$ cat config.mk
export PLATFORM = ihp-sg13g2
export DESIGN_NAME = toggle_activity_monitor
export DESIGN_NICKNAME = d
export VERILOG_FILES = /design/src/rtl/toggle_activity_monitor.sv
export SDC_FILE = /design/constraint.sdc
export NUM_CORES = 1
export LEC_CHECK = 0
export BUFFER_PORTS_ARGS = -buffer_cell sg13g2_buf_1
export CAP_MARGIN = 20
export CELL_PAD_IN_SITES_DETAIL_PLACEMENT = 1
export CELL_PAD_IN_SITES_GLOBAL_PLACEMENT = 2
export CORE_ASPECT_RATIO = 0.75
export CORE_UTILIZATION = 34
export DETAILED_ROUTE_END_ITERATION = 7
export GPL_ROUTABILITY_DRIVEN = 0
export PLACE_DENSITY = 0.83
export SYNTH_ARGS = -nofsm -noshare
export SYNTH_HDL_FRONTEND = slang
export SYNTH_SLANG_ARGS = --single-unit
$ cat constraint.sdc
create_clock -name CLK -period 2 [get_ports CLK]
set_input_delay 0.1 -clock CLK [delete_from_list [all_inputs] [get_ports CLK]]
set_output_delay 0.1 -clock CLK [all_outputs]
set_load 0.03 [all_outputs]
$ cat src/rtl/toggle_activity_monitor.sv
// Counts bit toggles on D over a WIN_LEN-cycle window started by START; result held on RES_VALID/RES_READY.
// Latency: RES_VALID rises WIN_LEN edges after the START edge. Backpressure: result held in HOLD until RES_READY.
// Optional per-cycle peak toggle tracking (PEAK port) when TOGGLE_MON_PEAK_TRACK_EN is defined.
module toggle_activity_monitor #(
   parameter int WIDTH   = 8,
   parameter int CNT_W   = 16,
   parameter int WIN_LEN = 64
) (
   input  logic                       CLK,
   input  logic                       RSTN,
   input  logic                       START,
   input  logic [WIDTH-1:0]           D,
   output logic                       BUSY,
   output logic                       RES_VALID,
   input  logic                       RES_READY,
   output logic [CNT_W-1:0]           TOGGLES,
   output logic [CNT_W-1:0]           CYCLES,
   output logic                       OVF
`ifdef TOGGLE_MON_PEAK_TRACK_EN
   ,
   output logic [$clog2(WIDTH+1)-1:0] PEAK
`endif
);

   localparam int PC_W  = $clog2(WIDTH + 1);
   localparam int SUM_W = ((CNT_W > PC_W) ? CNT_W : PC_W) + 1;

   localparam logic [1:0] ST_IDLE = 2'd0;
   localparam logic [1:0] ST_RUN  = 2'd1;
   localparam logic [1:0] ST_HOLD = 2'd2;

   if (WIDTH < 1 || WIDTH > 64) begin : g_bad_width
      $error("toggle_activity_monitor: WIDTH must be in 1..64");
   end
   if (WIN_LEN < 1 || (CNT_W < 31 && WIN_LEN > (1 << CNT_W) - 1)) begin : g_bad_win_len
      $error("toggle_activity_monitor: WIN_LEN must be in 1..2^CNT_W-1");
   end

   logic [1:0]       state;
   logic [WIDTH-1:0] prev;
   logic [PC_W-1:0]  pc;
   logic [SUM_W-1:0] sum;
   logic             over;
   logic             last_cyc;

   always_comb begin
      pc = '0;
      for (int i = 0; i < WIDTH; i++) begin
         pc = pc + PC_W'(D[i] ^ prev[i]);
      end
   end

   // Sum is one bit wider than either operand so saturation is detected without wrap.
   assign sum      = SUM_W'(TOGGLES) + SUM_W'(pc);
   assign over     = (sum > SUM_W'({CNT_W{1'b1}}));
   assign last_cyc = (CYCLES == CNT_W'(WIN_LEN - 1));

   always_ff @(posedge CLK or negedge RSTN) begin
      if (!RSTN) begin
         state     <= ST_IDLE;
         BUSY      <= 1'b0;
         RES_VALID <= 1'b0;
         TOGGLES   <= '0;
         CYCLES    <= '0;
         OVF       <= 1'b0;
         prev      <= '0;
      end else begin
         case (state)
            ST_IDLE: begin
               if (START) begin
                  prev    <= D;
                  TOGGLES <= '0;
                  CYCLES  <= '0;
                  OVF     <= 1'b0;
                  state   <= ST_RUN;
                  BUSY    <= 1'b1;
               end
            end
            ST_RUN: begin
               prev    <= D;
               TOGGLES <= over ? {CNT_W{1'b1}} : sum[CNT_W-1:0];
               OVF     <= OVF | over;
               CYCLES  <= CYCLES + CNT_W'(1);
               if (last_cyc) begin
                  state     <= ST_HOLD;
                  RES_VALID <= 1'b1;
               end
            end
            ST_HOLD: begin
               // START in the accepting cycle is deliberately dropped.
               if (RES_READY) begin
                  RES_VALID <= 1'b0;
                  state     <= ST_IDLE;
                  BUSY      <= 1'b0;
               end
            end
            default: begin
               state     <= ST_IDLE;
               BUSY      <= 1'b0;
               RES_VALID <= 1'b0;
            end
         endcase
      end
   end

`ifdef TOGGLE_MON_PEAK_TRACK_EN
   always_ff @(posedge CLK or negedge RSTN) begin
      if (!RSTN) begin
         PEAK <= '0;
      end else if (state == ST_IDLE && START) begin
         PEAK <= '0;
      end else if (state == ST_RUN && pc > PEAK) begin
         PEAK <= pc;
      end
   end
`endif

endmodule

-- Yosys cells after proc, flatten, opt, wreduce, memory -nomap -nowiden
Index checks and enable logic that the tools add are counted.
- register bits after elaboration: 45
- logic and storage cells: 57
- input port bits: 12
- output and inout port bits: 35
- magnitude comparators: 1
- $add $sub $neg: 9
- mux-type cells: 17
- eq/ne operators: 6
- bitwise operators: 11
- reductions and logical operators: 6
- operators by type and width (cell ; number):
    $pmux W16 S2 ; 2
    $mux W16 ; 2
    $add A16 B4 Y17 ; 1
    $gt A17 B16 Y1 const B ; 1
    $add A16 B1 Y16 const B ; 1
    $add A4 B1 Y4 ; 4
    $eq A16 B6 Y1 const B ; 1
    $pmux W8 S2 ; 1
    $reduce_and A3 Y1 ; 3
    $mux W8 ; 1
    $xor A1 B1 Y1 ; 8
    $mux W2 ; 3
    $ne A2 B2 Y1 const B ; 3
    $pmux W1 S3 ; 2
    $pmux W2 S3 ; 1
    $add A3 B1 Y4 ; 1
    $mux W1 ; 4
    $add A2 B1 Y3 ; 1
    $add A1 B1 Y2 ; 1
    $eq A2 B1 Y1 const B ; 1
    $eq A2 B2 Y1 const B ; 1
    $logic_not A2 Y1 ; 1
    $not A1 Y1 ; 2
    $pmux W1 S2 ; 1
    other kinds (3) ; 3

-- Depth between registers and ports, before layout
Gate-level depths: netlist (run 1).
- depth in word-level cells: 12
- mapped depth: 11

-- Least setup slack after synthesis (run 1)
OpenSTA, ideal clock, no wires.
- path type: register to register
- start point: reg prev[2]
- end point: reg TOGGLES[10]
- buffers on the path: 0
- slack: 0.084 ns
- stages on the path, launching flop included: 11
- data arrival time: 1.794 ns
- library setup time: 0.122 ns
- cells stage by stage: dfrbpq_1 > xnor2_1 > xnor2_1 > xnor2_1 > xor2_1 > o21ai_1 > a221oi_1 > or4_1 > nor3_2 > nand4_1 > nand3_1
- longest elaborated chain between the ends: 11
- RTL lines (what ; RTL line ; RTL):
    start: declaration ; 40 ; logic [WIDTH-1:0] prev;
    start signal: assignment ; 66 ; prev <= '0;
    start signal: assignment ; 71 ; prev <= D;
    start signal: assignment ; 80 ; prev <= D;
    $xor A1 B1 Y1 (*) ; 49 ; pc = pc + PC_W'(D[i] ^ prev[i]);
    $add A2 B1 Y3 (*) ; 49 ;
    $add A3 B1 Y4 (*) ; 49 ;
    $add A4 B1 Y4 (*) (4 in series) ; 49 ;
    $add A16 B4 Y17 (*) ; 54 ; assign sum = SUM_W'(TOGGLES) + SUM_W'(pc);
    $gt A17 B16 Y1 ; 55 ; assign over = (sum > SUM_W'({CNT_W{1'b1}}));
    $mux W16 (*) ; 81 ; TOGGLES <= over ? {CNT_W{1'b1}} : sum[CNT_W-1:0];
    $pmux W16 S2 (*) ; 68 ; case (state)
    end signal: assignment ; 81 ;
    end: declaration ; 16 ; output logic [CNT_W-1:0] TOGGLES,
Every way passes the cells marked *; elsewhere a longest branch is shown, timed or not.
A chain may end at the register's enable or synchronous reset.

-- Final worst setup path (run 1)
Ends and elaborated chain as after synthesis.

==> impl_metrics.env, run 1 <==
export IMPL_status="finished with violations"
export IMPL_failed_checks="negative setup slack"
export IMPL_ys_ff_latch=45
export IMPL_first_global_vias=2847
export IMPL_yosysMostFrequentCell="dfrbpq_1"
export IMPL_setup_viol=11
export IMPL_critPathSlowestCell="or4_1"
export IMPL_n_fill_cell=1024
export IMPL_fp_dieW_um=174.0
export IMPL_max_freq_mhz=481.8
export IMPL_max_stage_delay_ns=0.28
export IMPL_p_sw_w=0.001194
export IMPL_drc=0
export IMPL_die_area_um2=24220
export IMPL_cp_max_fo=5
export IMPL_ir_drop_uv=7309
export IMPL_cts_max_level=3
export IMPL_multi_input_area_um2=2578
export IMPL_clock_sinks=45
export IMPL_synth_top_area_share=0.4477
export IMPL_cts_tree="built"
export IMPL_ff_latch_area_um2=2208
export IMPL_worstSetupPathType="register to register"
export IMPL_grt_pass1_wl_um=17830
export IMPL_path_common_cell="xnor2_1"
export IMPL_drv_slew=0
export IMPL_drv_cap=0
export IMPL_overflow=0
export IMPL_p_leak_nw=490.1
export IMPL_drt_metal2_wl_um=6130
export IMPL_diodes=0
export IMPL_seq_area_frac_synth=0.4477
export IMPL_synth_ff_type="dfrbpq_1"
export IMPL_nets=445
export IMPL_rsz0062_at_grt="yes"
export IMPL_clock_latency_ns=0.24
export IMPL_power_frac_clock=0.111
export IMPL_relSlewSlack=0.8271
export IMPL_ys_top_cells_by_area="dfrbpq_1 45%, o21ai_1 7.7%, xnor2_1 5.6%"
export IMPL_synth_top_area_cell="dfrbpq_1"
export IMPL_wl_metal4_um=149
export IMPL_hold_buffers=0
export IMPL_die_height_um=139.2
export IMPL_crit_chain="xnor2_1 -> buf_2 -> xnor2_1 -> xnor2_1 -> xor2_1 -> o21ai_1 -> a221oi_1 -> buf_1 -> or4_1 -> nor3_2 -> buf_2 -> nand4_1 -> nand3_1"
export IMPL_vias_per_cell=6.281
export IMPL_synth_area_um2=4924
export IMPL_synth_nets=327
export IMPL_p_seq_frac=0.470
export IMPL_ioPinCount=47
export IMPL_num_rows=27
export IMPL_worstHoldPathType="input pin to register"
export IMPL_syn2layout_area_growth_pct=21.48
export IMPL_fin_crit_sh=1.038
export IMPL_cts_buffer_depth=2
export IMPL_clk_pin_slew_ns=0.05
export IMPL_synth_cells=315
export IMPL_drtIter0Drc=178
export IMPL_core_area_um2=14110
export IMPL_drive_above_1_share=0.1129
export IMPL_yosysWarningCount=1
export IMPL_antenna_left=0
export IMPL_port_buffers=46
export IMPL_wirelength_um=11500
export IMPL_netSwitchingFraction=0.3421
export IMPL_skew_ns=0.006390
export IMPL_synth_commonest_cells="45 x dfrbpq_1, 42 x o21ai_1, 33 x nand2_1, 20 x a21oi_1, 19 x xnor2_1"
export IMPL_synthDistinctLibCells=31
export IMPL_grt_start_max_net_pins=9
export IMPL_wl_metal3_um=5218
export IMPL_worstMarginPinSlew_ns=0.4336
export IMPL_grt_antenna_before_repair=0
export IMPL_tapCellCount=0
export IMPL_powerDensity_nw_per_um2=583.4
export IMPL_grt_usage=0.06293
export IMPL_hpwl_um=8515
export IMPL_fin_ws_ns=-0.07564
export IMPL_arrival_ns=2.20
export IMPL_pre_cts_slack_ns=-0.1301
export IMPL_avgSynthCellArea_um2=15.63
export IMPL_cp_required_ns=2.12
export IMPL_endpoint_kind="register"
export IMPL_wl_per_cell_um=26.49
export IMPL_final_util=0.4240
export IMPL_share_comb_of_total_power=0.419
export IMPL_initial_core_util=0.3490
export IMPL_worst_setup_path_start_kind="register"
export IMPL_via_count=2726
export IMPL_drv_fanout=0
export IMPL_cts_buffers=9
export IMPL_cts_root_buf="buf_4"
export IMPL_min_period_ns=2.076
export IMPL_firstDrtPassIters=4
export IMPL_hold_violations=0
export IMPL_p_int_w=0.002295
-- layer usage --
metal	global-route usage	vias to the layer above	part of all wire
Metal2	0.1565	1287	0.53
Metal5	0	-	0
Metal4	0	0	0.013
Metal1	-	1404	-
Metal3	0.1018	35	0.45
-- worst paths after layout --
check | end | slack (ns) | startpoint | cells after the start
min reg2reg | OVF | 0.31 | OVF | 2
min | state[1] | 0.07 | RES_READY | 3
min in group asynchronous | CYCLES[11] | 0.12 | RSTN | 1
max in group asynchronous | prev[2] | 1.31 | RSTN | 3
max | TOGGLES[10] | -0.08 | prev[2] | 13
max reg2reg | TOGGLES[10] | -0.08 | prev[2] | 13
-- sequential cells by signal, indices dropped and copies added (netlist names) --
| signal | count |
|---|---|
| BUSY | 1 |
| prev | 8 |
| TOGGLES | 16 |
| OVF | 1 |
| RES_VALID | 1 |
| CYCLES | 16 |
| state | 2 |
-- what timing repair did --
| item | in CTS | in global routing |
|---|---|---|
| setup endpoints to repair | 15 | 18 |
| pin swaps | 15 | 29 |
| gates resized for setup | 6 | 22 |
| setup buffers | 12 | 14 |
-- critical path: cells and delay by family, from the launching register on --
family          cells  cell delay, ns
simple gates        4            0.64
xor+xnor            4            0.48
buf+inv             3            0.33
compound gates      2            0.32
flops               1            0.19
-- cells in the final DEF, fill, tap and decap left out, drive strengths merged --
cell / instances
nand3: 18
and4: 4
nor2: 15
nand2b: 2
o21ai: 42
nand4: 11
nand3b: 5
or3: 1
and2: 10
a21o: 8
mux2: 10
a22oi: 9
nor4: 5
dfrbpq: 45
xnor2: 19
nand2: 33
and3: 6
or4: 1
a221oi: 6
xor2: 5
or2: 1
inv: 18
nor3: 10
nor2b: 1
a21oi: 20
buf: 129
-- power groups by stage --
stage | Combinational [W] | Sequential (W) | Clock, W
3_5_place_dp | 0.00121 | 0.00165 | 0
6_report | 0.00146 | 0.00164 | 0.000388
3_3_place_gp | 0.00118 | 0.00165 | 0
2_1_floorplan | 0.000673 | 0.00179 | 0
5_1_grt | 0.00161 | 0.00167 | 0.000427
4_1_cts | 0.00126 | 0.00164 | 0.000396
-- layout make-up --
type | instances | share of cell area
Clock buffer | 9 | 0.02184
Clock inverter | 3 | 0.002730
Inverter | 15 | 0.01365
Multi-Input combinational cell | 242 | 0.4310
Sequential cell | 45 | 0.3691
Timing Repair Buffer | 120 | 0.1617
-- through the flow --
stage | cell area, µm² | TNS [ns] | hold WS [ns] | instances | total power [W]
2_1_floorplan | 4924 | 0 | 0.1970 | 315 | 0.002464
3_3_place_gp | 5536 | -0.01664 | 0.2915 | 398 | 0.002827
3_5_place_dp | 5536 | -0.6628 | 0.2952 | 398 | 0.002863
4_1_cts | 5786 | -0.01636 | 0.05835 | 422 | 0.003298
5_1_grt | 5982 | -2.804 | 0.04696 | 434 | 0.003707
6_report | 5982 | -0.2872 | 0.06650 | 434 | 0.003490
-- logic make-up (layout without fill, tap and decap cells) --
family / Yosys count / count (layout) / synth area share
flip-flops: 45 / 45 / 0.4477
multiplexers: 10 / 10 / 0.03685
XOR/XNOR: 24 / 24 / 0.07075
AO/OA/AOI/OAI: 85 / 85 / 0.1724
AND/OR/NAND/NOR: 123 / 123 / 0.2358
buffers and inverters: 28 / 147 / 0.03648
No activity file was read; power rests on OpenSTA's default activity.
==> run 2: changes to the inputs <==
- SKIP_LAST_GASP: unset -> 1
==> run 2 against run 1 <==
The run still ends with negative setup slack unresolved. Clock power is essentially flat. Flip-flop and latch count did not move. First-iteration DRC count up 8.4%. Clock-buffer cell count stayed put. Via count down 0.66%. Non-clock buffer count down 4. Utilization shrank 0.26 points. Largest cell class unchanged.
==> impl_metrics.env, run 2 (synthesized netlist as in run 1, its figures left out) <==
export IMPL_grt_antenna_before_repair=0
export IMPL_rr_startpoint="prev[4]"
export IMPL_endpoint_kind="register"
export IMPL_clk_pin_slew_ns=0.05
export IMPL_drtIter0Drc=193
export IMPL_top_regs="CYCLES: 16 flops, TOGGLES: 16 flops, prev: 8 flops"
export IMPL_ioPinCount=47
export IMPL_fp_dieW_um=174.0
export IMPL_via_count=2708
export IMPL_hold_depth=3
export IMPL_cts_tree="built"
export IMPL_n_fill_cell=1023
export IMPL_p_sw_w=0.001175
export IMPL_grt_start_max_net_pins=9
export IMPL_reg2regPathDepth=13
export IMPL_grt_pass1_wl_um=17830
export IMPL_worstHoldPathType="input pin to register"
export IMPL_setup_viol=8
export IMPL_cts_root_buf="buf_4"
export IMPL_rsz0062_at_grt="yes"
export IMPL_syn2layout_area_growth_pct=20.74
export IMPL_num_rows=27
export IMPL_worst_setup_path_start_kind="register"
export IMPL_hold_end="state[1]"
export IMPL_path_common_cell="xnor2_1"
export IMPL_wl_per_cell_um=26.50
export IMPL_p_leak_nw=493.0
export IMPL_failed_checks="negative setup slack"
export IMPL_skew_ns=0.006538
export IMPL_clock_sinks=45
export IMPL_firstDrtPassIters=4
export IMPL_nets=441
export IMPL_drv_slew=0
export IMPL_drc=0
export IMPL_antenna_left=0
export IMPL_r2r_end="TOGGLES[10]"
export IMPL_final_cell_mix="97 x buf_1, 43 x dfrbpq_1, 42 x o21ai_1"
export IMPL_core_area_um2=14110
export IMPL_cts_buffer_depth=2
export IMPL_power_frac_clock=0.112
export IMPL_crit_buf_inv=3
export IMPL_max_freq_mhz=483.2
export IMPL_vias_per_cell=6.298
export IMPL_die_area_um2=24220
export IMPL_cp_required_ns=2.12
export IMPL_drive_above_1_share=0.1070
export IMPL_tapCellCount=0
export IMPL_grt_usage=0.06293
export IMPL_min_from="RES_READY"
export IMPL_cp_max_fo=5
export IMPL_share_comb_of_total_power=0.412
export IMPL_powerDensity_nw_per_um2=580.4
export IMPL_worstSetupPathType="register to register"
export IMPL_stdcell_count=430
export IMPL_hpwl_um=8515
export IMPL_critPathSlowestCell="or4_1"
export IMPL_diodes=0
export IMPL_drv_fanout=0
export IMPL_wirelength_um=11400
export IMPL_total_power_w=0.003451
export IMPL_fin_crit_sh=1.035
export IMPL_overflow=0
export IMPL_initial_core_util=0.3490
export IMPL_first_global_vias=2846
export IMPL_relSlewSlack=0.8335
export IMPL_clock_latency_ns=0.24
export IMPL_dp_cells=398
export IMPL_netSwitchingFraction=0.3405
export IMPL_status="finished with violations"
export IMPL_max_stage_delay_ns=0.26
export IMPL_die_height_um=139.2
export IMPL_cts_buffers=9
export IMPL_fin_ws_ns=-0.06941
export IMPL_ir_drop_uv=8422
export IMPL_hold_violations=0
export IMPL_p_int_w=0.002275
export IMPL_min_period_ns=2.069
export IMPL_p_seq_frac=0.475
export IMPL_crit_chain="xnor2_1 -> xnor2_1 -> buf_2 -> xnor2_1 -> xor2_1 -> o21ai_1 -> a221oi_1 -> buf_1 -> or4_1 -> nor3_2 -> buf_2 -> nand4_1 -> nand3_1"
export IMPL_arrival_ns=2.19
export IMPL_crit_start="prev[4]"
export IMPL_layout_commonest_cell="buf_1"
export IMPL_crit_family="simple AND/OR/NAND/NOR gates"
export IMPL_rrSetupSlack_ns=-0.07
export IMPL_cts_max_level=3
export IMPL_worstMarginPinSlew_ns=0.4174
export IMPL_port_buffers=46
export IMPL_drv_cap=0
==> run 2: cell count changes in the layout (fill, tap and decap cells not counted) <==
cell | before | now
nand2_2 | 5 | 4
nand2_1 | 28 | 29
buf_2 | 17 | 15
buf_1 | 99 | 97
==> run 2: worst max path at each step <==
stage / cells after the start / slack, ns / to
4_1_cts: 13 / -0.02 / TOGGLES[8]
3_3_place_gp: 12 / -0.02 / TOGGLES[10]
5_1_grt: 14 / -0.21 / TOGGLES[6]
2_1_floorplan: 10 / 0.08 / TOGGLES[10]
6_report: 13 / -0.07 / TOGGLES[10]
3_5_place_dp: 12 / -0.13 / TOGGLES[11]
==> run 2: what timing repair did <==
item,CTS,global route
setup buffers,12,9
hold buffers,0,0
endpoints found under the setup margin,15,18
resized for setup,6,20
pin swaps,14,28
==> run 2: through the flow <==
stage	worst slack [ns]	hold WS, ns	util	area [µm²]	TNS (ns)
3_5_place_dp	-0.1301	0.2952	0.3924	5536	-0.6628
4_1_cts	-0.01842	0.05835	0.4101	5786	-0.01961
2_1_floorplan	0.08412	0.1970	-	4924	0
6_report	-0.06941	0.06440	0.4214	5946	-0.2317
5_1_grt	-0.2056	0.04696	0.4214	5946	-2.562
3_3_place_gp	-0.01545	0.2915	0.3924	5536	-0.01664
==> run 2: layout make-up <==
| cell class | instances | area [µm²] | area share |
|---|---|---|---|
| Timing Repair Buffer | 116 | 934.4 | 0.1572 |
| Sequential cell | 45 | 2208 | 0.3714 |
| Clock buffer | 9 | 130.6 | 0.02197 |
| Clock inverter | 3 | 16.33 | 0.002746 |
| Inverter | 15 | 81.65 | 0.01373 |
| Multi-Input combinational cell | 242 | 2575 | 0.4330 |
==> run 2: power groups by stage <==
stage	logic (W)	clock network, W	registers [W]
global route	0.00158	0.000427	0.00167
floorplan	0.000673	0	0.00179
global placement	0.00118	0	0.00165
CTS	0.00126	0.000396	0.00164
finish	0.00142	0.000388	0.00164
detailed placement	0.00121	0	0.00165
==> run 2: worst register-to-register path, stage delays in order, from the launching register on <==
cell and delay, ns:
dfrbpq_1 0.19, xnor2_1 0.14, xnor2_1 0.13, buf_2 0.12, xnor2_1 0.10, xor2_1 0.11, o21ai_1 0.18, a221oi_1 0.12
buf_1 0.10, or4_1 0.26, nor3_2 0.19, buf_2 0.14, nand4_1 0.11, nand3_1 0.06
==> run 2: routing by layer <==
layer   global-route usage  vias up  part of all wire  routed length (µm)
Metal5                   0        -                 0                   0
Metal4                   0        0            0.0075                  86
Metal3              0.1018       25              0.45                5180
Metal2              0.1565     1287              0.54                6129
Metal1                   -     1396                 -                   -
==> run 3: changes to the inputs <==
- BUFFER_PORTS_ARGS: -buffer_cell sg13g2_buf_1 -> -buffer_cell sg13g2_buf_2
- CORE_UTILIZATION: 34 -> 40
- PLACE_DENSITY: 0.83 -> 0.92
- clock period: 2 -> 2.6 ns (I/O delays scaled with it)
==> run 3 against run 2 <==
Worst setup slack improved by 0.32 ns. Via count decreased by 5.9%. Largest cell class unchanged. Cell count decreased by 7.7%. Flip-flop and latch count unchanged. Routed wire length decreased by 9.8%. Maximum frequency decreased by 12%. The flow now finishes without violations. Design area decreased by 4.8%. Total power decreased by 29%. Clock skew increased by 0.0025 ns.
==> impl_metrics.env, run 3 (synthesized netlist as in run 1, its figures left out) <==
export IMPL_status="complete, no violations"
export IMPL_endpoint_kind="register"
export IMPL_power_frac_clock=0.117
export IMPL_cts_setup_buffers=0
export IMPL_fp_dieW_um=163.1
export IMPL_hold_end="state[1]"
export IMPL_top_regs="CYCLES: 16 flops, TOGGLES: 16 flops, prev: 8 flops"
export IMPL_drtIter0Drc=118
export IMPL_final_cell_mix="47 x buf_2, 45 x dfrbpq_1, 42 x o21ai_1"
export IMPL_die_area_um2=21380
export IMPL_r2r_end="TOGGLES[6]"
export IMPL_cts_resized=0
export IMPL_cts_tree="built"
export IMPL_fin_ws_ns=0.2549
export IMPL_skew_ns=0.009071
export IMPL_cts_root_buf="buf_4"
export IMPL_worst_setup_path_start_kind="register"
export IMPL_use_metal2=0.1567
export IMPL_firstDrtPassIters=4
export IMPL_fin_area_um2=5661
export IMPL_cts_buffer_depth=2
export IMPL_cts_max_level=3
export IMPL_num_rows=25
export IMPL_ir_drop_uv=3890
export IMPL_dp_cells=374
export IMPL_diodes=0
export IMPL_die_height_um=131.1
export IMPL_grt_usage=0.06638
export IMPL_worstHoldPathType="input pin to register"
export IMPL_grt_start_max_net_pins=9
export IMPL_initial_core_util=0.4081
export IMPL_worstMarginPinSlew_ns=0.4631
export IMPL_setup_viol=0
export IMPL_hold_violations=0
export IMPL_grt_most_used_layer="Metal2"
export IMPL_cp_required_ns=2.73
export IMPL_wirelength_um=10280
export IMPL_port_buffers=46
export IMPL_p_leak_nw=386.9
export IMPL_pre_cts_slack_ns=0.1660
export IMPL_worstSetupPathType="register to register"
export IMPL_cts_buffers=9
export IMPL_stdcell_count=397
export IMPL_reg2regPathDepth=13
export IMPL_drc=0
export IMPL_hpwl_um=7929
export IMPL_layout_commonest_cell="buf_2"
export IMPL_grt_pass1_wl_um=16650
export IMPL_fin_crit_sh=0.9020
export IMPL_clock_latency_ns=0.23
export IMPL_via_count=2547
export IMPL_fin_setup_tns_ns=0
export IMPL_hold_buffers=0
export IMPL_grt_antenna_before_repair=0
export IMPL_min_period_ns=2.345
export IMPL_drv_fanout=0
export IMPL_clk_pin_slew_ns=0.05
export IMPL_drv_slew=0
export IMPL_arrival_ns=2.47
export IMPL_grt_use_metal4=0
export IMPL_overflow=0
export IMPL_relSlewSlack=0.8153
export IMPL_powerDensity_nw_per_um2=435.3
export IMPL_max_freq_mhz=426.4
export IMPL_netSwitchingFraction=0.3375
export IMPL_p_seq_frac=0.517
export IMPL_ioPinCount=47
export IMPL_vias_per_cell=6.416
export IMPL_hold_ws_ns=0.1009
export IMPL_nets=408
export IMPL_p_int_w=0.001632
export IMPL_grt_use_metal3=0.1128
export IMPL_antenna_left=0
export IMPL_hold_depth=3
export IMPL_syn2layout_area_growth_pct=14.96
export IMPL_min_from="RES_READY"
export IMPL_wl_per_cell_um=25.88
export IMPL_dpl_cell_area_um2=5432
export IMPL_first_global_vias=2680
export IMPL_rrSetupSlack_ns=0.25
export IMPL_rsz0062_at_grt="no"
export IMPL_drv_cap=0
export IMPL_rr_startpoint="prev[7]"
export IMPL_p_sw_w=0.0008316
export IMPL_core_area_um2=12070
export IMPL_tapCellCount=0
export IMPL_cp_max_fo=8
export IMPL_clock_sinks=45
export IMPL_drive_above_1_share=0.1612
export IMPL_share_comb_of_total_power=0.366
-- run 3: changes by cell type in the layout (fill, tap and decap cells not counted), sizes merged --
cell and change:
buf -33
-- run 3: cell type report --
type                            count  area [µm²]
Clock inverter                      3       16.33
Fill cell                         870        6405
Clock buffer                        9       130.6
Multi-Input combinational cell    242        2540
Timing Repair Buffer               83       687.7
Inverter                           15       81.65
Sequential cell                    45        2205
-- run 3: worst max-delay path by stage --
stage / startpoint / endpoint / slack (ns) / depth (start not counted)
after floorplan: prev[2] / TOGGLES[10] / 0.68 / 10
after global placement: D[2] / OVF / 0.35 / 12
after detailed placement: prev[4] / TOGGLES[6] / 0.17 / 13
after CTS: prev[4] / TOGGLES[6] / 0.15 / 13
after global routing: prev[7] / TOGGLES[6] / 0.02 / 13
final: prev[7] / TOGGLES[6] / 0.25 / 13
-- run 3: per-stage QoR --
| step | utilization | total power [W] |
|---|---|---|
| finish | 0.4692 | 0.002464 |
| global route | 0.4692 | 0.002628 |
| CTS | 0.4624 | 0.002470 |
| detailed placement | 0.4502 | 0.002179 |
| global placement | 0.4502 | 0.002137 |
| floorplan | - | 0.001896 |
-- run 3: power by group through the flow --
stage | Clock, W | Sequential (W) | Combinational, W
final | 0.000288 | 0.00127 | 0.000901
after global routing | 0.000323 | 0.00130 | 0.00100
after CTS | 0.000296 | 0.00128 | 0.000898
after detailed placement | 0 | 0.00129 | 0.000891
after global placement | 0 | 0.00128 | 0.000856
after floorplan | 0 | 0.00138 | 0.000518
-- run 3: worst max-delay path: stages (launching register included) --
cell and delay (ns):
dfrbpq_1 0.21, xnor2_1 0.24, buf_1 0.19, a21oi_1 0.09, o21ai_1 0.05, nand4_1 0.27
xnor2_1 0.19, a221oi_1 0.09, nor4_2 0.18, buf_1 0.15, buf_1 0.19, nand3_1 0.13
mux2_1 0.14, a21o_1 0.10
-- run 3: metal layers --
metal	share of wire	wire length, µm	up-vias
Metal3	0.47	4791	25
Metal1	-	-	1335
Metal2	0.53	5410	1187
Metal4	0.0073	75	0
Metal5	0	0	-
